--- config.mk ---
export PLATFORM = asap7
export DESIGN_NAME = led_ctrl_multi
export DESIGN_NICKNAME = d
export VERILOG_FILES = /design/src/rtl/led_ctrl_multi.sv
export SDC_FILE = /design/constraint.sdc
export NUM_CORES = 1
export LEC_CHECK = 0
export ABC_AREA = 1
export ABC_CLOCK_PERIOD_IN_PS = 440
export BUFFER_PORTS_ARGS = -buffer_cell BUFx2_ASAP7_75t_R
export CAP_MARGIN = 40
export CORE_MARGIN = 1
export CORE_UTILIZATION = 45
export CORNER = TC
export CTS_BUF_LIST = BUFx2_ASAP7_75t_R BUFx4_ASAP7_75t_R BUFx8_ASAP7_75t_R
export CTS_CLUSTER_SIZE = 25
export DETAILED_ROUTE_END_ITERATION = 10
export GPL_ROUTABILITY_DRIVEN = 0
export SKIP_LAST_GASP = 1
export SYNTH_ARGS = -nofsm -noshare
export SYNTH_HDL_FRONTEND = slang
export SYNTH_SLANG_ARGS = --single-unit
export TNS_END_PERCENT = 5
--- constraint.sdc ---
# times in ps, capacitances in fF
create_clock -name clock -period 440 [get_ports clock]
set_clock_uncertainty 5 [all_clocks]
set_input_delay 44 -clock clock [delete_from_list [all_inputs] [get_ports clock]]
set_output_delay 44 -clock clock [all_outputs]
set_load 5 [all_outputs]
--- src/rtl/led_ctrl_multi.sv ---
// rtl/led_ctrl_multi.sv - halfstrip hit LED controller with flash stretching and cylon status
module led_ctrl_multi #(
  parameter int NHS         = 32,
  parameter int HS_PER_DS   = 4,
  parameter int STRETCH_W   = 24,
  parameter int GAP_LEN     = 2000000,
  parameter int CYLON_DIV_W = 22,
  localparam int NDS        = NHS / HS_PER_DS,
  localparam int NLED       = NDS + HS_PER_DS
) (
  input  logic                 clock,
  input  logic                 reset_n,
  input  logic                 dcms_locked,
  input  logic                 pulser_ready,
  input  logic [1:0]           mode,
  input  logic [STRETCH_W-1:0] stretch_len,
  input  logic [NHS-1:0]       halfstrips,
  input  logic                 clear_seen,
  output logic [NLED-1:0]      leds,
  output logic                 seen_hit
);

  localparam int GAP_W = $clog2(GAP_LEN + 1);
  localparam int CNT_W = (STRETCH_W > GAP_W) ? STRETCH_W : GAP_W;
  localparam int POS_W = $clog2(NDS);
  localparam logic [CNT_W-1:0] GAP_LOAD = CNT_W'(GAP_LEN - 1);

  typedef enum logic [1:0] {
    ST_IDLE,
    ST_ON,
    ST_GAP
  } state_t;

  // Stage 1: distrip groups and side positions
  logic [NDS-1:0]       ds_d, ds_q;
  logic [HS_PER_DS-1:0] sd_d, sd_q;
  logic [NLED-1:0]      trig;

  always_comb begin
    ds_d = '0;
    sd_d = '0;
    for (int g = 0; g < NDS; g++) begin
      ds_d[g] = |halfstrips[g*HS_PER_DS +: HS_PER_DS];
      sd_d    = sd_d | halfstrips[g*HS_PER_DS +: HS_PER_DS];
    end
  end

  always_ff @(posedge clock) begin
    if (!reset_n) begin
      ds_q <= '0;
      sd_q <= '0;
    end else begin
      ds_q <= ds_d;
      sd_q <= sd_d;
    end
  end

  assign trig = {sd_q, ds_q};

  // Stage 2: per-channel flash FSMs
  logic [STRETCH_W-1:0] stretch_m1;
  logic [CNT_W-1:0]     stretch_load;

  assign stretch_m1   = (stretch_len == '0) ? '0 : stretch_len - 1'b1;
  assign stretch_load = CNT_W'(stretch_m1);

  state_t           state_q [NLED];
  state_t           state_d [NLED];
  logic [CNT_W-1:0] cnt_q   [NLED];
  logic [CNT_W-1:0] cnt_d   [NLED];
  logic [NLED-1:0]  pend_q, pend_d;
  logic [NLED-1:0]  lit;

  always_ff @(posedge clock) begin
    if (!reset_n) begin
      for (int i = 0; i < NLED; i++) begin
        state_q[i] <= ST_IDLE;
        cnt_q[i]   <= '0;
      end
      pend_q <= '0;
    end else begin
      for (int i = 0; i < NLED; i++) begin
        state_q[i] <= state_d[i];
        cnt_q[i]   <= cnt_d[i];
      end
      pend_q <= pend_d;
    end
  end

  always_comb begin
    pend_d = pend_q;
    lit    = '0;
    for (int i = 0; i < NLED; i++) begin
      state_d[i] = state_q[i];
      cnt_d[i]   = cnt_q[i];
      case (state_q[i])
        ST_IDLE: begin
          if (trig[i]) begin
            state_d[i] = ST_ON;
            cnt_d[i]   = stretch_load;
          end
        end
        ST_ON: begin
          lit[i] = 1'b1;
          if (trig[i]) pend_d[i] = 1'b1;
          if (cnt_q[i] == '0) begin
            state_d[i] = ST_GAP;
            cnt_d[i]   = GAP_LOAD;
          end else begin
            cnt_d[i] = cnt_q[i] - 1'b1;
          end
        end
        ST_GAP: begin
          if (trig[i]) pend_d[i] = 1'b1;
          if (cnt_q[i] == '0) begin
            // a hit landing on the last dark cycle still queues a new flash
            if (pend_q[i] || trig[i]) begin
              pend_d[i]  = 1'b0;
              state_d[i] = ST_ON;
              cnt_d[i]   = stretch_load;
            end else begin
              state_d[i] = ST_IDLE;
            end
          end else begin
            cnt_d[i] = cnt_q[i] - 1'b1;
          end
        end
        default: begin
          state_d[i] = ST_IDLE;
          cnt_d[i]   = '0;
        end
      endcase
    end
  end

  // Cylon generator: free-running prescaler, bouncing position
  logic [CYLON_DIV_W-1:0] presc_q;
  logic [POS_W-1:0]       pos_q;
  logic                   dir_down_q;

  always_ff @(posedge clock) begin
    if (!reset_n) begin
      presc_q    <= '0;
      pos_q      <= '0;
      dir_down_q <= 1'b0;
    end else begin
      presc_q <= presc_q + 1'b1;
      if (&presc_q) begin
        if (!dir_down_q) begin
          pos_q <= pos_q + 1'b1;
          if (pos_q == POS_W'(NDS - 2)) dir_down_q <= 1'b1;
        end else begin
          pos_q <= pos_q - 1'b1;
          if (pos_q == POS_W'(1)) dir_down_q <= 1'b0;
        end
      end
    end
  end

  logic [POS_W-1:0] pos_mirror;
  logic [NLED-1:0]  cyl_a, cyl_b;

  assign pos_mirror = POS_W'(NDS - 1) - pos_q;
  assign cyl_a      = NLED'(1) << pos_q;
  assign cyl_b      = cyl_a | (NLED'(1) << pos_mirror);

  // Stage 3: registered output mux
  logic [NLED-1:0] leds_d;

  always_comb begin
    leds_d = lit;
    case (mode)
      2'd0: begin
        if (!dcms_locked)      leds_d = cyl_b;
        else if (pulser_ready) leds_d = cyl_a;
        else                   leds_d = lit;
      end
      2'd1:    leds_d = lit;
      2'd2:    leds_d = cyl_a;
      default: leds_d = '1;
    endcase
  end

  always_ff @(posedge clock) begin
    if (!reset_n) begin
      leds     <= '0;
      seen_hit <= 1'b0;
    end else begin
      leds <= leds_d;
      if (|trig)           seen_hit <= 1'b1;
      else if (clear_seen) seen_hit <= 1'b0;
    end
  end

endmodule

==> key figures, run 1 <==
Global routing
  – Pin count of the biggest net entering global routing: just over 70
  – GRT overflow: 0
  – First-pass GRT wire length: 15.0 mm
  – Total Routing Usage GR: about 11%
  – Vias in the first global route: 26800

STA
  – Hold slack: 9.29 ps
  – Setup TNS Final: 0 ps
  – Final setup fails: 0
  – Fin. max-slew vios: 0
  – Hold Fails Final Rpt: 0
  – Rel. slew slack: 32.6%
  – Fin crit period: 394 ps
  – RSZ-0062 raised after global routing: no
  – Final worst-path cycle share: between 80% and 90%
  – Worst-Margin Slew: 216 ps
  – Max Clk Rate: 2540 MHz

Yosys
  – Most frequent cell after synthesis: NOR2x1
  – Simple-gate share of the synthesized area: 30.1%
  – Syn Inst Count: approximately 3500
  – Syn_area_per_cell: 0.119 µm²
  – Post-synth top cells: NOR2x1 (476), AOI21x1 (420), NAND2x1 (419), INVx1 (407), DFFHQNx1 (375)
  – Count of cell types in the netlist: 39
  – Dominant cells by area after synthesis: DFFHQNx1 (26%), AOI21x1 (12%), NOR2x1 (9.9%)
  – Compound-Gate Fraction of Synth Area: 29.8%
  – Seq/Total Area, Yosys: a little over a quarter
  – Post-synthesis xor/xnor area fraction: 6.80%
  – Synth area leader: DFFHQNx1
  – Asr flop ratio synth: 0%
  – Yosys warning total: 1
  – Synth top area share: 26.1%
  – Syn Std Cell Area: 420 µm²
  – Main synth FF type: DFFHQNx1
  – Post-synthesis register bit count: 375
  – Main combinational cell family by area after synthesis: simple AND/OR/NAND/NOR gates
  – Adder-cell share of the synthesized area: 0%
  – Syn nets: 3596

Critical path
  – Crit Path Category: reg2reg
  – WP data arrival: between 400 and 500 ps
  – Worst flop-to-flop path endpoint: cnt_q[0][12]
  – Critical R2R Launch: cnt_q[0][0]
  – Crit end category: flop
  – Worst-path cell chain: NAND2x1 > NOR2x1 > NAND2x1 > NOR2x1 > NAND3x1 > NAND2x1 > INVx2 > NAND2x1 > OAI21x1 > NOR2x1 > NOR2x1
  – CP Launch Point: cnt_q[0][0]
  – Worst path slowest cell: DFFHQNx1
  – Req. time, crit path: 510 ps
  – Crit path to: cnt_q[0][12]
  – Worst Setup Start Kind: flop
  – R2R depth: 11
  – Flop-to-flop setup slack: 46 ps
  – Max FO, Critical Path: 8
  – CP peak stage delay: 69 ps

Floorplan
  – Die area: between 1000 and 1500 µm²
  – Die X: 32.5 µm
  – Core area: 921 µm²
  – Placement Rows: ~110
  – Starting Density: between 40% and 50%
  – Die height: 32.5 µm
  – I/O pin count: 76

Status
  – Status: completed

Clocking
  – Setup repair bufs after CTS: 0
  – Max Root-Sink Buffers: 3
  – TritonCTS Buffers: 51
  – Clk sinks: between 300 and 400
  – Clock latency on the worst-skew pair: between 90 and 100 ps
  – Cts repair resizes: 0
  – CTS tree: done
  – Root buf cell: BUFx8
  – CTS clk-pin slew, worst paths: 16 ps
  – CTS H-tree depth: 2

Power and ir drop
  – Clock share of power: 22.0%
  – Total Power: 4.09 mW
  – Sequential Power Share: 34.1%
  – Internal cell power: 2.44 mW
  – Psw: 1.65 mW
  – Power share of the combinational group: 43.9%
  – Power Density: 9140 nW/µm²
  – Peak VDD IR: 0.00288 V
  – Switch share: 40.3%
  – Pleak: 342 nW

Detailed routing
  – Avg Vias per Cell: 7.55
  – Post-DRT Antenna Nets: 0
  – DR iter-0 viols: around 440
  – Via count: roughly 30000
  – First drt pass iteration count: 4
  – DRC Markers: 0
  – WL final: between 9 and 10 mm
  – DR WL/cell: about 2.5 µm

Final layout
  – N_diodes: 0
  – Post-Layout Cell Count: 3965
  – Final Util: between 40% and 50%
  – Nets: 3713
  – Multi-input logic area: around 280 µm²
  – Register area: 109 µm²
  – Fillers: 4902
  – Layout area overhead: 6.70%
  – Share of layout cells above drive strength 1: 19.8%

Placement
  – Placed cell count: 3846
  – HPWL Detailed: 7.24 mm
  – IO buf count: 75

Worst hold path
  – Hold Crit Class: in2reg
  – Hold path depth: 3

Run
  – Max Cap Viol: 0
## registers in the layout, summed over array words and instances, names as in the netlist
register	flops
pend_q	12
cnt_q	288
ds_q	8
pos_q	3
seen_hit	1
state_q	24
sd_q	4
leds	12
presc_q	22
dir_down_q	1
## logic make-up after synthesis
logic type             Yosys count
buffers and inverters          569
XOR/XNOR                       178
AO/OA/AOI/OAI                 1090
AND/OR/NAND/NOR               1321
flip-flops                     375
## cells in the final DEF (no fill, tap or decap), types with 2 or more instances in the layout
| cell type | n |
|---|---|
| XOR2x2 | 150 |
| DFFHQNx1 | 375 |
| INVx2 | 32 |
| AOI22x1 | 71 |
| NAND3x2 | 2 |
| AND2x2 | 96 |
| INVx4 | 6 |
| OAI22x1 | 24 |
| NAND3x1 | 49 |
| BUFx3 | 67 |
| BUFx2 | 116 |
| INVx1 | 406 |
| AO21x1 | 161 |
| OR2x2 | 16 |
| BUFx8 | 63 |
| OR5x1 | 2 |
| OA21x2 | 86 |
| NOR2x2 | 13 |
| BUFx6f | 22 |
| INVx3 | 3 |
| OR4x1 | 20 |
| AOI211x1 | 17 |
| OR3x1 | 39 |
| AND3x1 | 82 |
| NOR3x1 | 52 |
| AOI21x1 | 420 |
| XNOR2x2 | 28 |
| NAND2x2 | 16 |
| BUFx10 | 4 |
| NOR2x1 | 476 |
| AND4x1 | 35 |
| NAND2x1 | 419 |
| OAI21x1 | 303 |
| OA211x2 | 6 |
| NOR3x2 | 2 |
## power by group through the flow
stage / Clock (mW) / Combinational, mW / Sequential [mW]
6_report: 0.901 / 1.80 / 1.39
5_1_grt: 0.952 / 1.88 / 1.40
4_1_cts: 0.913 / 1.80 / 1.39
3_5_place_dp: 0 / 1.79 / 1.42
3_3_place_gp: 0 / 1.78 / 1.42
2_1_floorplan: 0 / 1.60 / 1.39
## worst max-delay path: cells and delay by family, from the launching register on
kind / cells / cell delay, ps
and+or+nand+nor: 9 / 251
DFF: 1 / 69
AOI/OAI and AO/OA: 1 / 11
buffers and inverters: 1 / 39
## metrics by stage
| step | cell area [µm²] | setup WS (ps) |
|---|---|---|
| floorplan | 420 | 83.8 |
| global placement | 432 | 45.7 |
| detailed placement | 433 | 39.2 |
| CTS | 447 | 47.2 |
| global route | 448 | 27.3 |
| finish | 448 | 45.8 |
## final cells by class
cell class	instances	share of cell area (%)
clock buffers	73	2.60
clock inverters	14	0.189
inverters	433	4.36
multi-input cells	2589	62.5
flip-flops and latches	375	24.4
well taps	281	1.83
repair buffers	200	4.06
## routing by layer
layer	share of wire (%)	routed length [µm]	GRT usage (%)
M4	7.3	729	2.04
M5	2.3	225	1.92
M6	0	0	0
M7	0	0	0
M3	48	4790	22.2
M2	42	4200	27.5
## repair_timing
item                       4_1_cts  5_1_grt
hold buffers                    31        0
setup endpoints to repair        0        0
hold endpoints to repair        39        0
## worst min path at each step
stage          slack, ps           from          end
4_1_cts                1  halfstrips[8]      sd_q[0]
6_report               9  halfstrips[8]      sd_q[0]
2_1_floorplan         46    presc_q[19]  presc_q[19]
3_3_place_gp          48    presc_q[19]  presc_q[19]
5_1_grt                1  halfstrips[8]      sd_q[0]
3_5_place_dp          48    presc_q[19]  presc_q[19]
No activity file was read; power rests on OpenSTA's default activity.
==> run 2: changes to the inputs <==
- ABC_AREA: 1 -> not set
==> run 2 against run 1 <==
  * Register-to-register slack got worse by 12 ps
  * Hold slack improved by 1.1 ps
  * Sequential power fell by 9%
  * Wire length fell by 7.0%
  * Power fell by 25%
  * Flip-flop and latch count did not move
  * Design area fell by 20%
  * Non-clock buffer count fell by 35
  * Count of clock-buffer cells in the layout rose by 8
  * Critical endpoint is now cnt_q[2][19]
==> key figures, run 2 <==
Status
  – Status: completed

Yosys
  – Dominant cells by area after synthesis: DFFHQNx1 (32%), AO32x1 (7.5%), AO21x1 (5.1%)
  – Synth top area share: between 30% and 40%
  – Most frequent cell after synthesis: DFFHQNx1
  – Syn nets: 2846
  – Post-synth top cells: DFFHQNx1 (375), INVx1 (324), AO32x1 (220), AO21x1 (200), BUFx2 (191)
  – Asr flop ratio synth: 0%
  – Main synth FF type: DFFHQNx1
  – Yosys warning total: 1
  – Synth area leader: DFFHQNx1
  – Syn Std Cell Area: ~340 µm²
  – Syn_area_per_cell: between 0.1 and 0.15 µm²
  – Seq/Total Area, Yosys: 32.1%
  – Post-synthesis register bit count: 375
  – Count of cell types in the netlist: 37
  – Syn Inst Count: 2783

Floorplan
  – Die X: 29.5 µm
  – Core area: around 750 µm²
  – Die height: slightly below 30 µm
  – Die area: 872 µm²
  – I/O pin count: 76
  – Starting Density: 45.5%
  – Placement Rows: 101

STA
  – Setup TNS Final: 0 ps
  – Fin crit period: roughly 410 ps
  – RSZ-0062 raised after global routing: no
  – Worst-Margin Slew: approximately 230 ps
  – Hold slack: around 10 ps
  – Max Clk Rate: 2460 MHz
  – Final worst-path cycle share: between 90 and 100%
  – Final setup fails: 0
  – Hold Fails Final Rpt: 0
  – Rel. slew slack: 29.5%
  – Fin. max-slew vios: 0

Final layout
  – Most frequent cells in the layout: DFFHQNx1 (375), INVx1 (324), AO32x1 (220)
  – Final Util: between 40% and 50%
  – Max reg flops: 288
  – Share of layout cells above drive strength 1: 30.2%
  – Top reg by flops: cnt_q
  – Nets: 2860
  – N_diodes: 0
  – Layout area overhead: 5.43%
  – Biggest regs: cnt_q: 288 flops, state_q: 24 flops, presc_q: 22 flops
  – Most common cell after layout, fill and taps aside: DFFHQNx1
  – Post-Layout Cell Count: 3084

Clocking
  – CTS H-tree depth: 2
  – Cts repair resizes: 0
  – CTS tree: done
  – CTS clk-pin slew, worst paths: 15 ps
  – Clk sinks: 375
  – TritonCTS Buffers: 49
  – Clock latency on the worst-skew pair: 91 ps
  – Max Root-Sink Buffers: 3
  – Setup repair bufs after CTS: 0
  – Root buf cell: BUFx8

Detailed routing
  – DR iter-0 viols: 1005
  – DR WL M4: 945 µm
  – DRC Markers: 0
  – Uppermost layer routed: M7
  – WL final: 9.25 mm
  – Post-DRT Antenna Nets: 0
  – Avg Vias per Cell: 9.09
  – DRT M2 WL: 3.47 mm
  – Routed wl M3: 4.56 mm
  – Via count: 28000
  – DR WL/cell: 3.00 µm
  – First drt pass iteration count: 4

Critical path
  – CP Buf/Inv Count: 0
  – Crit-path most repeated cell: AND3x1
  – WP data arrival: 483 ps
  – Family of cells with the greatest summed delay on the critical path: simple AND/OR/NAND/NOR gates
  – Worst Setup Start Kind: flop
  – Max FO, Critical Path: 19
  – CP peak stage delay: between 60 and 70 ps
  – Crit end category: flop
  – Req. time, crit path: 517 ps
  – Worst path slowest cell: AO21x1
  – Worst-path cell chain: AND5x2 > AND3x1 > AND3x1 > NOR2x1 > AO21x1 > AO221x1 > OA211x2
  – Crit Path Category: reg2reg

Power and ir drop
  – Switch share: 30.9%
  – Internal cell power: 2.11 mW
  – Peak VDD IR: 0.00391 V
  – Psw: about 940 µW
  – Power share of the combinational group: between 20% and 30%
  – Sequential Power Share: 41.1%
  – Pleak: between 200 and 300 nW
  – Power Density: 8510 nW/µm²
  – Clock share of power: approximately 30%

Placement
  – HPWL Detailed: 5.87 mm
  – Placed cell count: 2968
  – IO buf count: 75

Global routing
  – GRT overflow: 0
  – Total Routing Usage GR: 12.3%
  – Vias in the first global route: about 25000
  – Pin count of the biggest net entering global routing: 88
  – First-pass GRT wire length: 13.6 mm

Run
  – Max Cap Viol: 0

Worst hold path
  – Hold Crit Class: in2reg
run 2: through the flow:
step	cell area [µm²]	power (mW)	setup WS, ps
2_1_floorplan	341	2.04	56.9
6_report	360	3.06	33.6
3_5_place_dp	345	2.15	18.6
3_3_place_gp	344	2.14	23.0
5_1_grt	360	3.15	22.1
4_1_cts	360	3.06	39.1
run 2: layout make-up:
| class | instances | area, µm² |
|---|---|---|
| flip-flops and latches | 375 | 109 |
| repair buffers | 165 | 13.4 |
| well taps | 253 | 7.38 |
| inverters | 324 | 14.2 |
| fillers | 3791 | 390 |
| clock inverters | 4 | 0.277 |
| multi-input cells | 1882 | 202 |
| clock buffers | 81 | 12.4 |
run 2: path summary, 6_finish.rpt:
path              slack (ps)   startpoint  cells after the start            to
hold reg to reg           61  presc_q[21]                      2   presc_q[21]
setup / recovery          34  cnt_q[2][2]                      7  cnt_q[2][19]
hold / removal            10      mode[1]                      2       leds[9]
setup reg to reg          34  cnt_q[2][2]                      7  cnt_q[2][19]
run 2: logic make-up (layout without fill, tap and decap cells):
logic type / Yosys count / in the layout / share of synthesized area [%]
and+or+nand+nor: 778 / 778 / 21.1
buffers and inverters: 526 / 574 / 8.56
xor gates and xnor gates: 103 / 103 / 4.85
AOI/OAI and AO/OA: 999 / 999 / 33.3
adders and majority gates: 2 / 2 / 0.0770
DFF: 375 / 375 / 32.1
run 2: metal layers:
metal  global-route usage (%)  up-vias
M2                       28.7    15600
M4                       3.02      213
M1                          -    10300
M7                      0.103        -
M5                       2.64        4
M3                       25.2     1896
M6                          0        2
run 2: worst register-to-register path: cells and delay by family (launching register included):
kind,cells,stage delay (ps)
DFF,1,68
AOI/OAI and AO/OA,3,153
and+or+nand+nor,4,174
run 2: power by group through the flow:
stage	logic, mW	registers [mW]	clock network (mW)
2_1_floorplan	0.772	1.26	0
3_3_place_gp	0.859	1.28	0
3_5_place_dp	0.869	1.28	0
4_1_cts	0.876	1.26	0.926
5_1_grt	0.919	1.26	0.964
6_report	0.885	1.26	0.917
run 2: repair_timing:
item                                   CTS  global route
setup endpoints to repair                0             0
endpoints found under the hold margin   14             0
hold buffers                            31             0
==> run 3: changes to the inputs <==
- ABC_CLOCK_PERIOD_IN_PS: 440 -> 450
- CELL_PAD_IN_SITES_DETAIL_PLACEMENT: not set -> 0
- CELL_PAD_IN_SITES_GLOBAL_PLACEMENT: not set -> 1
- PLACE_DENSITY_LB_ADDON: not set -> 0.1
- clock period: 440 -> 450 ps (I/O delays scaled with it)
==> run 3 against run 2 <==
  * Via count down 0.10%
  * Hold slack better by 3.3 ps
  * Non-clock buffer count down 8
  * Largest power group unchanged
  * Power down 1.8%
  * Critical endpoint is now cnt_q[2][0]
  * Count of clock-buffer cells in the layout up 1
  * Critical path type unchanged
==> key figures, run 3 (synthesized netlist as in run 2, its figures left out) <==
Status
  – Status: completed

STA
  – Hold slack: 13.6 ps
  – Worst-Margin Slew: 220 ps
  – Setup WS post-layout: 40.8 ps
  – Final setup fails: 0
  – Max Clk Rate: 2440 MHz
  – Fin crit period: about 410 ps
  – Setup TNS Final: 0 ps
  – Fin. max-slew vios: 0
  – RSZ-0062 raised after global routing: no
  – Final worst-path cycle share: roughly nine tenths
  – Rel. slew slack: between 30% and 40%
  – Hold Fails Final Rpt: 0

Floorplan
  – Die X: 29.5 µm
  – Die height: 29.5 µm
  – Placement Rows: 101
  – Die area: 872 µm²
  – Starting Density: 45.5%
  – Core area: 750 µm²
  – I/O pin count: 76

Clocking
  – Root buf cell: BUFx8
  – CTS clk-pin slew, worst paths: approximately 15 ps
  – Cts repair resizes: 0
  – Clock latency on the worst-skew pair: 91 ps
  – CTS H-tree depth: 2
  – Clk sinks: 375
  – CTS tree: done
  – TritonCTS Buffers: 50
  – Max Root-Sink Buffers: 3

Critical path
  – Family of cells with the greatest summed delay on the critical path: simple AND/OR/NAND/NOR gates
  – CP Buf/Inv Count: 0
  – Worst path slowest cell: DFFHQNx1
  – Worst-path cell chain: AND5x2 > AND3x1 > AND3x1 > NOR2x1 > AO21x1 > AO221x1 > OA211x2
  – Flop-to-flop setup slack: 41 ps
  – WP data arrival: 485 ps
  – Max FO, Critical Path: 19
  – Crit Path Category: reg2reg
  – Crit-path most repeated cell: AND3x1
  – Crit end category: flop
  – Worst Setup Start Kind: flop
  – CP peak stage delay: 71 ps
  – Req. time, crit path: roughly 530 ps

Power and ir drop
  – Power Density: about 8400 nW/µm²
  – Total Power: 3.00 mW
  – Peak VDD IR: between 0.003 and 0.004 V
  – Pleak: 292 nW

Global routing
  – GR Util M2: slightly below 30%
  – Grt M3 use: between 20% and 30%
  – GRT overflow: 0
  – M4 GRT Util: 3.42%
  – Pin count of the biggest net entering global routing: between 90 and 100
  – First-pass GRT wire length: 13.7 mm
  – Most Crowded Layer GR: M2
  – Total Routing Usage GR: between 10 and 15%
  – Vias in the first global route: 24600

Placement
  – Area after DPL: 344 µm²
  – HPWL Detailed: 5.90 mm
  – Post-Place Setup Slack: around 18 ps
  – Placed cell count: between 2000 and 3000
  – IO buf count: 75

Final layout
  – Most common cell after layout, fill and taps aside: DFFHQNx1
  – Post-Layout Cell Count: 3079
  – Share of layout cells above drive strength 1: 30.0%
  – Register area: 109 µm²
  – Final Util: 47.9%
  – Biggest regs: cnt_q: 288 flops, state_q: 24 flops, presc_q: 22 flops
  – Fillers: 3805
  – Multi-input logic area: 202 µm²
  – N_diodes: 0
  – Max reg flops: 288
  – Top reg by flops: cnt_q
  – Finished Cell Area: 359 µm²
  – Nets: 2853
  – Layout area overhead: 5.34%
  – Most frequent cells in the layout: DFFHQNx1 (375), INVx1 (324), AO32x1 (220)

Detailed routing
  – Post-DRT Antenna Nets: 0
  – First drt pass iteration count: 4
  – DR iter-0 viols: 948
  – DR WL/cell: ~3 µm
  – DRC Markers: 0
  – Via count: between 20000 and 30000
  – Avg Vias per Cell: 9.09
  – WL final: 9.28 mm

Worst hold path
  – Hold Crit Class: in2reg

Run
  – Max Cap Viol: 0
==> run 3: cell types whose count changed in the layout (fill, tap and decap cells not counted), sizes merged <==
cell	previous run	this run
BUF	246	239
INV	328	330
==> run 3: worst paths after layout <==
kind,cells past startpoint,from,end
max,7,cnt_q[2][1],cnt_q[2][0]
min,2,mode[1],leds[9]
max reg2reg,7,cnt_q[2][1],cnt_q[2][0]
min reg2reg,2,presc_q[20],presc_q[21]
==> run 3: power by group <==
part	internal, mW	switching [mW]
Clock	0.532	0.381
Sequential	1.12	0.113
Combinational	0.430	0.431
==> run 3: layer usage <==
metal	wire length, µm	part of all wire [%]	up-vias
M7	0	0	-
M6	0	0	0
M5	236	2.5	0
M4	970	10	188
M3	4480	48	1766
M2	3590	39	15700
M1	-	-	10300
==> run 3: area by class of cell <==
| type | instances | area share (%) |
|---|---|---|
| clock buffers | 82 | 3.54 |
| clock inverters | 6 | 0.114 |
| inverters | 324 | 3.95 |
| multi-input cells | 1882 | 56.4 |
| flip-flops and latches | 375 | 30.4 |
| well taps | 253 | 2.05 |
| repair buffers | 157 | 3.54 |
==> run 3: worst reg2reg max path, stage delays in order, from the launching register on <==
cell      delay (ps)
DFFHQNx1          71
AND5x2            56
AND3x1            46
AND3x1            50
NOR2x1            21
AO21x1            67
AO221x1           51
OA211x2           37
==> run 3: what timing repair did <==
action	in CTS	in global routing
hold buffers	31	0
endpoints found under the hold margin	26	0
setup endpoints to repair	0	0
setup buffers	0	0
